==> src/rtl/sa_pkg.sv <==
// ---------------------------------------------------------------------------
// sa_pkg
//   Shared definitions for the systolic-array slice: default geometry of the
//   PE chain and the load scheduler state encoding.
// ---------------------------------------------------------------------------
package sa_pkg;

  // Default array geometry, shared between the scheduler and the PE.
  localparam int SA_NUM_PE        = 16;
  localparam int SA_WGT_DEPTH     = 4;
  localparam int SA_ID_WIDTH      = 6;
  localparam int SA_IN_DATA_WIDTH = 8;

  // Job sequencing states of sa_load_sched.
  typedef enum logic [2:0] {
    ST_IDLE  = 3'd0,
    ST_LOAD  = 3'd1,
    ST_FLUSH = 3'd2,
    ST_RUN   = 3'd3,
    ST_WAIT  = 3'd4,
    ST_DONE  = 3'd5
  } sa_state_e;

endpackage : sa_pkg

==> src/rtl/sa_wrap_cnt.sv <==
// ---------------------------------------------------------------------------
// sa_wrap_cnt
//   Up-counter that wraps to zero after reaching a run-time terminal value.
//
// Ports:
//   clk     in   clock
//   rst     in   asynchronous reset, active-low
//   i_clr   in   synchronous clear (wins over increment)
//   i_inc   in   increment enable
//   i_term  in   terminal value; the count after i_term is 0
//   o_cnt   out  current count
//   o_last  out  count equals i_term
// ---------------------------------------------------------------------------
module sa_wrap_cnt #(
  parameter int W = 4
) (
  input  logic         clk,
  input  logic         rst,
  input  logic         i_clr,
  input  logic         i_inc,
  input  logic [W-1:0] i_term,
  output logic [W-1:0] o_cnt,
  output logic         o_last
);

  logic [W-1:0] cnt_reg;
  logic [W-1:0] cnt_next;
  logic         at_term;

  assign at_term = (cnt_reg == i_term);

  always_comb begin
    cnt_next = cnt_reg;
    if (i_clr) begin
      cnt_next = '0;
    end else if (i_inc) begin
      cnt_next = at_term ? '0 : cnt_reg + W'(1);
    end
  end

  always_ff @(posedge clk or negedge rst) begin
    if (!rst) begin
      cnt_reg <= '0;
    end else begin
      cnt_reg <= cnt_next;
    end
  end

  assign o_cnt  = cnt_reg;
  assign o_last = at_term;

endmodule : sa_wrap_cnt

==> src/rtl/sa_load_sched.sv <==
// ---------------------------------------------------------------------------
// sa_load_sched
//   Sequences one systolic-array job: loads cfg_pe_cnt x cfg_wgt_cnt weights
//   down the PE load chain, waits NUM_PE cycles for the chain to drain, then
//   streams cfg_wgt_cnt activations into PE column 0 together with pop
//   strobes, and finishes once as many pop strobes have come back from the
//   array tail.
//
// Ports:
//   clk            in   clock
//   rst            in   asynchronous reset, active-low
//   i_start        in   job start pulse (only honoured in IDLE)
//   i_cfg_pe_cnt   in   PEs to load, legal 1..NUM_PE
//   i_cfg_wgt_cnt  in   weights per PE / pops per job, legal 1..WGT_DEPTH
//   o_busy         out  job in progress (registered)
//   o_done         out  one-cycle completion pulse
//   i_wgt_vld      in   weight stream valid
//   i_wgt_data     in   weight stream data
//   o_wgt_rdy      out  weight stream ready (LOAD)
//   i_act_vld      in   activation stream valid
//   i_act_data     in   activation stream data
//   o_act_rdy      out  activation stream ready (RUN)
//   o_load_vld     out  load chain valid, one cycle after weight acceptance
//   o_load_id      out  target PE id
//   o_load_data    out  weight
//   o_pop_vld      out  pop strobe to PE column 0
//   o_left_data    out  activation to PE column 0
//   i_res_vld      in   pop strobe returning from the array tail
// ---------------------------------------------------------------------------
module sa_load_sched
  import sa_pkg::*;
#(
  parameter int NUM_PE        = SA_NUM_PE,
  parameter int ID_WIDTH      = SA_ID_WIDTH,
  parameter int IN_DATA_WIDTH = SA_IN_DATA_WIDTH,
  parameter int WGT_DEPTH     = SA_WGT_DEPTH,
  parameter int CNT_WIDTH     = $clog2(WGT_DEPTH) + 1
) (
  input  logic                     clk,
  input  logic                     rst,
  input  logic                     i_start,
  input  logic [ID_WIDTH:0]        i_cfg_pe_cnt,
  input  logic [CNT_WIDTH-1:0]     i_cfg_wgt_cnt,
  output logic                     o_busy,
  output logic                     o_done,
  input  logic                     i_wgt_vld,
  input  logic [IN_DATA_WIDTH-1:0] i_wgt_data,
  output logic                     o_wgt_rdy,
  input  logic                     i_act_vld,
  input  logic [IN_DATA_WIDTH-1:0] i_act_data,
  output logic                     o_act_rdy,
  output logic                     o_load_vld,
  output logic [ID_WIDTH-1:0]      o_load_id,
  output logic [IN_DATA_WIDTH-1:0] o_load_data,
  output logic                     o_pop_vld,
  output logic [IN_DATA_WIDTH-1:0] o_left_data,
  input  logic                     i_res_vld
);

  localparam int                  FL_WIDTH = $clog2(NUM_PE) + 1;
  localparam logic [ID_WIDTH:0]   PE_MAX   = (ID_WIDTH + 1)'(NUM_PE);
  localparam logic [CNT_WIDTH-1:0] WGT_MAX = CNT_WIDTH'(WGT_DEPTH);
  localparam logic [FL_WIDTH-1:0] FL_TERM  = FL_WIDTH'(NUM_PE - 1);

  // -------------------------------------------------------------------------
  // State and registered outputs
  // -------------------------------------------------------------------------
  sa_state_e                state_reg;
  sa_state_e                state_next;
  logic                     busy_reg;
  logic [ID_WIDTH-1:0]      cfg_pe_m1_reg;   // cfg_pe_cnt - 1, the last PE id
  logic [CNT_WIDTH-1:0]     cfg_wgt_reg;
  logic                     load_vld_reg;
  logic [ID_WIDTH-1:0]      load_id_reg;
  logic [IN_DATA_WIDTH-1:0] load_data_reg;
  logic                     pop_vld_reg;
  logic [IN_DATA_WIDTH-1:0] left_data_reg;

  // -------------------------------------------------------------------------
  // Handshakes and decoded conditions
  // -------------------------------------------------------------------------
  logic                 start_acc;
  logic                 cfg_legal;
  logic                 wgt_acc;
  logic                 act_acc;
  logic                 cnt_clr;
  logic [CNT_WIDTH-1:0] wgt_term;
  logic                 res_window;
  logic                 res_inc;
  logic                 res_hit;

  assign start_acc = i_start && (state_reg == ST_IDLE);
  assign cfg_legal = (i_cfg_pe_cnt  != '0) && (i_cfg_pe_cnt  <= PE_MAX) &&
                     (i_cfg_wgt_cnt != '0) && (i_cfg_wgt_cnt <= WGT_MAX);

  assign o_wgt_rdy = (state_reg == ST_LOAD);
  assign o_act_rdy = (state_reg == ST_RUN);
  assign wgt_acc   = i_wgt_vld && o_wgt_rdy;
  assign act_acc   = i_act_vld && o_act_rdy;

  // Every counter is held at zero while idle, so each job starts clean.
  assign cnt_clr   = (state_reg == ST_IDLE);
  assign wgt_term  = cfg_wgt_reg - CNT_WIDTH'(1);

  // -------------------------------------------------------------------------
  // Counters
  // -------------------------------------------------------------------------
  logic [CNT_WIDTH-1:0] wgt_cnt;
  logic                 wgt_last;
  logic [ID_WIDTH-1:0]  pe_cnt;
  logic                 pe_last;
  logic [FL_WIDTH-1:0]  fl_cnt;
  logic                 fl_last;
  logic [CNT_WIDTH-1:0] pop_cnt;
  logic                 pop_last;
  logic [CNT_WIDTH-1:0] res_cnt;
  logic                 res_last;

  // Weight slot within the current PE.
  sa_wrap_cnt #(.W(CNT_WIDTH)) u_wgt_ctr (
    .clk    (clk),
    .rst    (rst),
    .i_clr  (cnt_clr),
    .i_inc  (wgt_acc),
    .i_term (wgt_term),
    .o_cnt  (wgt_cnt),
    .o_last (wgt_last)
  );

  // PE currently being loaded; advances when its last slot is accepted.
  sa_wrap_cnt #(.W(ID_WIDTH)) u_pe_ctr (
    .clk    (clk),
    .rst    (rst),
    .i_clr  (cnt_clr),
    .i_inc  (wgt_acc && wgt_last),
    .i_term (cfg_pe_m1_reg),
    .o_cnt  (pe_cnt),
    .o_last (pe_last)
  );

  // Chain drain time: one cycle per load-chain register.
  sa_wrap_cnt #(.W(FL_WIDTH)) u_flush_ctr (
    .clk    (clk),
    .rst    (rst),
    .i_clr  (cnt_clr),
    .i_inc  (state_reg == ST_FLUSH),
    .i_term (FL_TERM),
    .o_cnt  (fl_cnt),
    .o_last (fl_last)
  );

  // Activations issued to column 0.
  sa_wrap_cnt #(.W(CNT_WIDTH)) u_pop_ctr (
    .clk    (clk),
    .rst    (rst),
    .i_clr  (cnt_clr),
    .i_inc  (act_acc),
    .i_term (wgt_term),
    .o_cnt  (pop_cnt),
    .o_last (pop_last)
  );

  // Results returned from the tail. The terminal value is the full count
  // and the increment is gated at the terminal, so this one saturates
  // instead of wrapping: results may all arrive before RUN finishes.
  assign res_window = (state_reg == ST_RUN) || (state_reg == ST_WAIT);
  assign res_inc    = i_res_vld && res_window && !res_last;

  sa_wrap_cnt #(.W(CNT_WIDTH)) u_res_ctr (
    .clk    (clk),
    .rst    (rst),
    .i_clr  (cnt_clr),
    .i_inc  (res_inc),
    .i_term (cfg_wgt_reg),
    .o_cnt  (res_cnt),
    .o_last (res_last)
  );

  // All results in hand, counting the one arriving this cycle.
  assign res_hit = res_last || (res_inc && (res_cnt == wgt_term));

  // The raw counts of these counters only matter through their last flags.
  logic unused_cnts;
  assign unused_cnts = ^{wgt_cnt, fl_cnt, pop_cnt};

  // -------------------------------------------------------------------------
  // FSM
  // -------------------------------------------------------------------------
  always_comb begin
    state_next = state_reg;
    case (state_reg)
      ST_IDLE: begin
        if (start_acc) begin
          state_next = cfg_legal ? ST_LOAD : ST_DONE;
        end
      end
      ST_LOAD: begin
        if (wgt_acc && wgt_last && pe_last) begin
          state_next = ST_FLUSH;
        end
      end
      ST_FLUSH: begin
        if (fl_last) begin
          state_next = ST_RUN;
        end
      end
      ST_RUN: begin
        if (act_acc && pop_last) begin
          state_next = ST_WAIT;
        end
      end
      ST_WAIT: begin
        if (res_hit) begin
          state_next = ST_DONE;
        end
      end
      ST_DONE: begin
        state_next = ST_IDLE;
      end
      default: begin
        state_next = ST_IDLE;
      end
    endcase
  end

  always_ff @(posedge clk or negedge rst) begin
    if (!rst) begin
      state_reg <= ST_IDLE;
    end else begin
      state_reg <= state_next;
    end
  end

  // -------------------------------------------------------------------------
  // Registered datapath
  // -------------------------------------------------------------------------
  always_ff @(posedge clk or negedge rst) begin
    if (!rst) begin
      busy_reg      <= 1'b0;
      cfg_pe_m1_reg <= '0;
      cfg_wgt_reg   <= '0;
      load_vld_reg  <= 1'b0;
      load_id_reg   <= '0;
      load_data_reg <= '0;
      pop_vld_reg   <= 1'b0;
      left_data_reg <= '0;
    end else begin
      busy_reg <= (state_next != ST_IDLE);

      // The low bits are enough: for cfg = 2**ID_WIDTH they are zero and
      // the subtraction wraps to the all-ones last id.
      if (start_acc) begin
        cfg_pe_m1_reg <= i_cfg_pe_cnt[ID_WIDTH-1:0] - ID_WIDTH'(1);
        cfg_wgt_reg   <= i_cfg_wgt_cnt;
      end

      load_vld_reg <= wgt_acc;
      if (wgt_acc) begin
        load_id_reg   <= pe_cnt;
        load_data_reg <= i_wgt_data;
      end

      pop_vld_reg <= act_acc;
      if (act_acc) begin
        left_data_reg <= i_act_data;
      end
    end
  end

  assign o_busy      = busy_reg;
  assign o_done      = (state_reg == ST_DONE);
  assign o_load_vld  = load_vld_reg;
  assign o_load_id   = load_id_reg;
  assign o_load_data = load_data_reg;
  assign o_pop_vld   = pop_vld_reg;
  assign o_left_data = left_data_reg;

endmodule : sa_load_sched

==> config.mk <==
export PLATFORM = asap7
export DESIGN_NAME = sa_load_sched
export DESIGN_NICKNAME = d
export VERILOG_FILES = /design/src/rtl/sa_pkg.sv /design/src/rtl/sa_wrap_cnt.sv /design/src/rtl/sa_load_sched.sv
export SDC_FILE = /design/constraint.sdc
export NUM_CORES = 1
export LEC_CHECK = 0
export ABC_CLOCK_PERIOD_IN_PS = 625
export BUFFER_PORTS_ARGS = -buffer_cell BUFx2_ASAP7_75t_R
export CAP_MARGIN = 30
export CORE_UTILIZATION = 45
export CORNER = TC
export CTS_CLUSTER_DIAMETER = 30
export DETAILED_ROUTE_END_ITERATION = 12
export PLACE_DENSITY = 0.75
export SETUP_SLACK_MARGIN = 50.0
export SYNTH_ARGS = -nofsm -noshare
export SYNTH_HDL_FRONTEND = slang
export SYNTH_SLANG_ARGS = --single-unit
==> constraint.sdc <==
# times in ps, capacitances in fF
create_clock -name clk -period 625 [get_ports clk]
set_clock_uncertainty 20 [all_clocks]
set_input_delay 125 -clock clk [delete_from_list [all_inputs] [get_ports clk]]
set_output_delay 125 -clock clk [all_outputs]
set_load 2 [all_outputs]
## After elaboration in Yosys (flattened, before gate mapping)

Cells that the tools add are included.
Widths: inputs -> output; s select.

| operators by class | value |
|---|---|
| bitwise gates (word level) | 0 |
| div/mod/pow operators | 0 |
| magnitude comparators | 2 |
| reductions and logical operators | 24 |
| add/subtract/negate cells | 7 |
| equality and inequality tests | 11 |
| multipliers | 0 |
| muxes and demuxes | 22 |
| shift-type cells | 0 |

Operators with widths:

| operator | count |
|---|---|
| $mux 3 | 15 |
| $mux 6 | 3 |
| $mux 5 | 3 |
| $pmux 3 s5 | 1 |
| $eq 3x3->1 | 4 |
| $logic_and 1x1->1 | 12 |
| $reduce_bool 2->1 | 5 |
| $add 3x1->3 const B | 3 |
| $le 7x5->1 const B | 1 |
| $reduce_bool 7->1 | 1 |
| $add 6x1->6 const B | 1 |
| $eq 3x2->1 const B | 2 |
| $eq 3x3->1 const B | 2 |
| $eq 6x6->1 | 1 |
| $reduce_bool 3->1 | 2 |
| $sub 6x1->6 const B | 1 |
| $add 5x1->5 const B | 1 |
| $eq 5x4->1 const B | 1 |
| $eq 3x1->1 const B | 1 |
| $le 3x3->1 const B | 1 |
| $logic_not 3->1 | 1 |
| $sub 3x1->3 const B | 1 |
| $logic_or 1x1->1 | 2 |
| $logic_not 1->1 | 1 |

| word-level totals | value |
|---|---|
| memory bits (writable) | 0 |
| register bits | 57 |
| ROM bits | 0 |
| latch bits | 0 |
| word-level logic and storage cells | 80 |
| output and inout bits | 28 |
| memories | 0 |
| bits of input ports | 32 |

## Depth between registers and ports, before layout

| depth | value |
|---|---|
| word-level depth | 9 |
| depth in mapped cells | 8 |
| depth with buffers taken out | 7 |

## Cells and area by module

Synthesis repeated with hierarchy kept, for this count alone.

| second synthesis, totals | value |
|---|---|
| cells, all modules | 362 |
| area, all modules | 50.126 µm² |

By module, submodules not included:

| module | times used | seq. area each (µm²) | area each (µm²) | cells an instance |
|---|---|---|---|---|
| sa_load_sched | 1 | 14.026 | 28.431 | 199 |
| sa_wrap_cnt at u_pop_ctr ... | 3 | 1.137 | 3.251 | 25 |
| sa_wrap_cnt at u_flush_ctr | 1 | 1.895 | 5.992 | 45 |
| sa_wrap_cnt at u_pe_ctr | 1 | 2.274 | 5.949 | 43 |

## Worst setup path after synthesis

OpenSTA, ideal clock, no wires.

| timing | value |
|---|---|
| path type | input-to-reg |
| start point | input i_cfg_pe_cnt[2] |
| end point | register busy_reg, in the netlist o_busy |
| slack | 266.7 ps |
| data required time | 596.3 ps |
| library setup time | 8.7 ps |
| arrival | 329.6 ps |
| cell stages on the path | 7 |
| path through | OR3x1 -> OR2x6 -> XNOR2x1 -> OR4x1 -> AO221x1 -> BUFx3 -> OR3x2 |

| on the way | value |
|---|---|
| word-level cells in the longest chain between the ends | 8 |
| elaborated cells on any way between the ends | 9 |

RTL lines:

| element | line | text |
|---|---|---|
| from (decl) | sa_load_sched.sv:42 | `input logic [ID_WIDTH:0] i_cfg_pe_cnt,` |
| $le 7x5->1 / $reduce_bool 7->1 (equally long branches) | sa_load_sched.sv:93 | `assign cfg_legal = (i_cfg_pe_cnt != '0) && (i_cfg_pe_cnt <= PE_MAX) &&` |
| $logic_and 1x1->1 (*) (2 in series) | sa_load_sched.sv:93 |  |
| $logic_and 1x1->1 (*) | sa_load_sched.sv:94 | `(i_cfg_wgt_cnt != '0) && (i_cfg_wgt_cnt <= WGT_MAX);` |
| $mux 3 (*) | sa_load_sched.sv:194 | `state_next = cfg_legal ? ST_LOAD : ST_DONE;` |
| $mux 3 (*) | sa_load_sched.sv:193 | `if (start_acc) begin` |
| $pmux 3 s5 (*) | sa_load_sched.sv:191 | `case (state_reg)` |
| via state_next[2] | sa_load_sched.sv:69 | `sa_state_e state_next;` |
| $reduce_bool 3->1 (*) | sa_load_sched.sv:248 | `busy_reg <= (state_next != ST_IDLE);` |
| to (signal assigned) | sa_load_sched.sv:248 |  |
| to (decl) | sa_load_sched.sv:70 | `logic busy_reg;` |

The timed path passes the listed nets; every way through them passes the cells marked *.
A chain may end at the register's enable or synchronous reset.

## Worst setup path after layout

| timing | value |
|---|---|
| start point | register state_reg[0] |
| end point | output o_wgt_rdy |

| on the way | value |
|---|---|
| word-level cells in the longest chain between the ends | 1 |

RTL lines:

| element | line | text |
|---|---|---|
| from (decl) | sa_load_sched.sv:68 | `sa_state_e state_reg;` |
| from (signal assigned) | sa_load_sched.sv:230 | `state_reg <= state_next;` |
| $eq 3x1->1 | sa_load_sched.sv:96 | `assign o_wgt_rdy = (state_reg == ST_LOAD);` |
| to (decl) | sa_load_sched.sv:48 | `output logic o_wgt_rdy,` |

Every way passes these cells.

==> tab_implementation.tex <==
\begin{tabular}{lr}
\hline
Metric & Value \\
\hline
\multicolumn{2}{l}{\textbf{Timing}} \\
Worst-case headroom to the max-slew limit & 0.2434 \\
Period utilisation layout & 0.6880 \\
Fmax & 2325 MHz \\
Final Max Tran Viols & 0 \\
RSZ-0062 raised after global routing & false \\
Transition at the pin with the smallest max-transition slack & 242.1 ps \\
\# setup viols final & 0 \\
Number of hold violations in the final report & 0 \\
Final Critical Period & 430.0 ps \\
Least setup slack across all paths after layout & 195.0 ps \\
Total Negative Setup Slacks & 0 ps \\
\multicolumn{2}{l}{\textbf{Clocking}} \\
\# clock sinks & 57 \\
H-tree levels & 3 \\
TritonCTS clock tree & done \\
Maximum clock path buffer count & 2 \\
Cell at the root of the clock tree & BUFx2 \\
PostCTS Resize Cnt & 0 \\
Number of buffers inserted by hold repair at cts & 0 \\
Source-to-sink clock delay at the later pin of the worst-skew pair & 62 ps \\
Clock slew seen by the registers of the worst setup and hold paths & 31 ps \\
Number of buffers inserted during clock tree synthesis & 9 \\
Setup Buffers After CTS & 0 \\
\multicolumn{2}{l}{\textbf{Run}} \\
Max Cap Viol & 0 \\
\multicolumn{2}{l}{\textbf{Logic synthesis}} \\
Synthesized area divided by synthesized cell count & 0.1438 µm² \\
Cells after synthesis & 319 \\
Proportion of register bits with asynchronous set or reset after synthesis & 1.000 \\
Most repeated cell in the gate-level netlist after synthesis & DFFASRHQNx1 \\
Most used flip-flop cell after synthesis & DFFASRHQNx1 \\
Total of flip-flops plus latches after synthesis & 57 \\
Dominant cells by area after synthesis & DFFASRHQNx1, AO21x1, XNOR2x2 \\
Post-synthesis sequential area ratio & 0.4709 \\
Area share of the largest cell type after synthesis & 0.4709 \\
Leading cell types by count after synthesis & DFFASRHQNx1, INVx1, AO21x1 \\
Count of unique library cells instantiated by Yosys & 40 \\
Synth area leader & DFFASRHQNx1 \\
Warnings from Yosys & 1 \\
Area of the mapped netlist & 45.88 µm² \\
\multicolumn{2}{l}{\textbf{Pwr}} \\
Switch Pwr & 0.1923 mW \\
Portion of total power attributed to the clock network & 0.161 \\
Worst vdd ir & 3.311 mV \\
Reg power frac & 0.350 \\
Design internal power & 0.3113 mW \\
Sw Share & 0.3818 \\
Power share of the combinational group & 0.489 \\
Power per standard cell area & 9082 mW/mm² \\
Leakage Power & 36.85 nW \\
\multicolumn{2}{l}{\textbf{Setup path}} \\
Critical Path, Cell by Cell & INVx1 > AND3x1 > BUFx2 \\
Worst flop-to-flop path endpoint & u\_wgt\_ctr.o\_cnt[1]\$\_DFFE\_PN0P\_ \\
Worst reg-to-reg setup slack & 207 ps \\
Worst setup EP type & output pin \\
Crit Path Max Fanout & 17 \\
R2r worst-path depth & 7 \\
Crit path DAT & 285 ps \\
Data required time of the critical path & 480 ps \\
WS Path Type & flip-flop to output pin \\
Largest stage delay on the critical path & 83 ps \\
Startpoint type of the worst setup path & flip-flop \\
Critical path's slowest cell & DFFASRHQNx1 \\
Startpoint of the lowest-slack register-to-register path & state\_reg[0]\$\_DFF\_PN0\_ \\
\multicolumn{2}{l}{\textbf{Finish}} \\
Count of placed standard cells in the final layout, fillers left out & 512 \\
Area growth, synth to finish & 20.85\% \\
Fill cells & 537 \\
Fin nets & 465 \\
Post-route core utilization & 0.5526 \\
Fraction of final layout cells with drive strength greater than 1 & 0.3402 \\
Antenna Diode Count & 0 \\
\multicolumn{2}{l}{\textbf{Drt}} \\
Mean number of vias per cell & 6.145 \\
Wire length on M2 & 333 µm \\
Via count & 3146 \\
Initial drt markers & 108 \\
Detailed-routed wire length on M3 & 385 µm \\
Routed len/inst & 1.600 µm \\
Iteration count of the initial detailed-routing pass & 2 \\
Final wirelength & 819 µm \\
Antenna Nets Post-Route & 0 \\
DR WL M4 & 65 µm \\
Count of unresolved DRC violations after routing & 0 \\
\multicolumn{2}{l}{\textbf{Worst hold path}} \\
Cell depth of the worst min-delay path & 1 \\
Path category of the worst min-delay check & flip-flop to flip-flop \\
End point of the worst hold path & cfg\_pe\_m1\_reg[2]\$\_DFFE\_PN0P\_ \\
HP Start & cfg\_pe\_m1\_reg[2]\$\_DFFE\_PN0P\_ \\
\multicolumn{2}{l}{\textbf{Global routing}} \\
Via count of the first global-routing pass & 3048 \\
Global-route usage over all layers & 0.07034 \\
Maximum number of pins on one net before global-route repair & 58 \\
Global-route wire length before repair & 1360 µm \\
GRT Residual Overflow & 0 \\
\multicolumn{2}{l}{\textbf{Place}} \\
Global placer's final weighted congestion & 0.5161 \\
Post-place setup slack & 213.6 ps \\
Number of buffers added on ports & 59 \\
Estimated wirelength of the detail-placed design & 614.7 µm \\
\# placed instances & 496 \\
\multicolumn{2}{l}{\textbf{Status}} \\
Status & finished clean \\
\multicolumn{2}{l}{\textbf{Die}} \\
I/O pin cnt & 60 \\
Number of core rows & 37 \\
Die area & 146.3 µm² \\
Die Wd & 12.10 µm \\
Starting density of the core & 0.4573 \\
Placeable core region & 100.3 µm² \\
Die height & 12.10 µm \\
\hline
\end{tabular}
[how the worst max path moves through the flow]
stage          cells after the start  slack [ps]                             end                   start
6_report                           3         195                       o_wgt_rdy  state_reg[0]$_DFF_PN0_
5_1_grt                            2         176                       o_wgt_rdy  state_reg[1]$_DFF_PN0_
4_1_cts                            2         191                       o_wgt_rdy  state_reg[1]$_DFF_PN0_
3_5_place_dp                       6         214  u_wgt_ctr.o_cnt[1]$_DFFE_PN0P_  state_reg[1]$_DFF_PN0_
3_3_place_gp                       6         218  u_wgt_ctr.o_cnt[1]$_DFFE_PN0P_  state_reg[1]$_DFF_PN0_
2_1_floorplan                      7         267                o_busy$_DFF_PN0_         i_cfg_pe_cnt[2]
[power by group through the flow]
stage	Sequential [mW]	Combinational (mW)	Clock (mW)
floorplan	0.172	0.210	0
global placement	0.179	0.244	0
detailed placement	0.180	0.247	0
CTS	0.176	0.247	0.0820
global route	0.179	0.259	0.0859
finish	0.176	0.246	0.0809
[stage by stage]
step / power [mW] / hold slack [ps] / cell area, µm²
floorplan: 0.3818 / 38.18 / 48.33
global placement: 0.4228 / 40.88 / 53.80
detailed placement: 0.4264 / 41.89 / 53.80
CTS: 0.5058 / 40.18 / 55.45
global route: 0.5234 / 43.11 / 55.45
finish: 0.5036 / 39.47 / 55.45
[critical path: cells and delay by family, from the launching register on]
family | cells | cell delay [ps]
buffers and inverters | 2 | 63
DFF | 1 | 83
and+or+nand+nor | 1 | 73
[final cells by class]
class | instances | area [µm²] | share of cell area
clock inverter | 3 | 0.2333 | 0.004207
multi-input combinational | 197 | 20.95 | 0.3779
inverter | 52 | 2.289 | 0.04128
clock buffer | 13 | 1.414 | 0.02551
timing repair buffer | 59 | 4.301 | 0.07757
tap | 74 | 2.158 | 0.03892
tie | 57 | 2.493 | 0.04496
sequential | 57 | 21.61 | 0.3897
[cell families (layout without fill, tap and decap cells)]
group,after synthesis,after routing,synth area share
simple gates,91,91,0.1884
flops,57,57,0.4709
buf+inv,64,127,0.07150
other cells,1,57,0.0009533
compound gates,85,85,0.1938
xor+xnor,21,21,0.07436
[cell usage in the layout, fill, tap and decap left out, types with 2 or more instances in the layout]
master and instances:
OA31x2 2, BUFx8 2, AND4x1 6, INVx1 51, AOI21x1 7, AO22x1 2
OR4x1 4, XNOR2x2 17, OAI21x1 8, BUFx2 68, AND3x1 23, OA21x2 18
AO21x1 40, BUFx10 2, OR2x2 5, INVx3 2, DFFASRHQNx1 57, NOR3x1 2
TIEHIx1 57, AND2x2 18, NOR2x1 9, OR3x1 9, OR4x2 2, XNOR2x1 2
NAND2x1 5, OA211x2 4
[metal layers]
| metal | up-vias | track usage | share of wire |
|---|---|---|---|
| M7 | - | 0 | 0 |
| M6 | 0 | 0 | 0 |
| M5 | 0 | 0.02599 | 0.042 |
| M4 | 36 | 0.02783 | 0.079 |
| M3 | 141 | 0.1300 | 0.47 |
| M2 | 1739 | 0.1643 | 0.41 |
| M1 | 1230 | - | - |
Power figures use the tool's default switching activity.
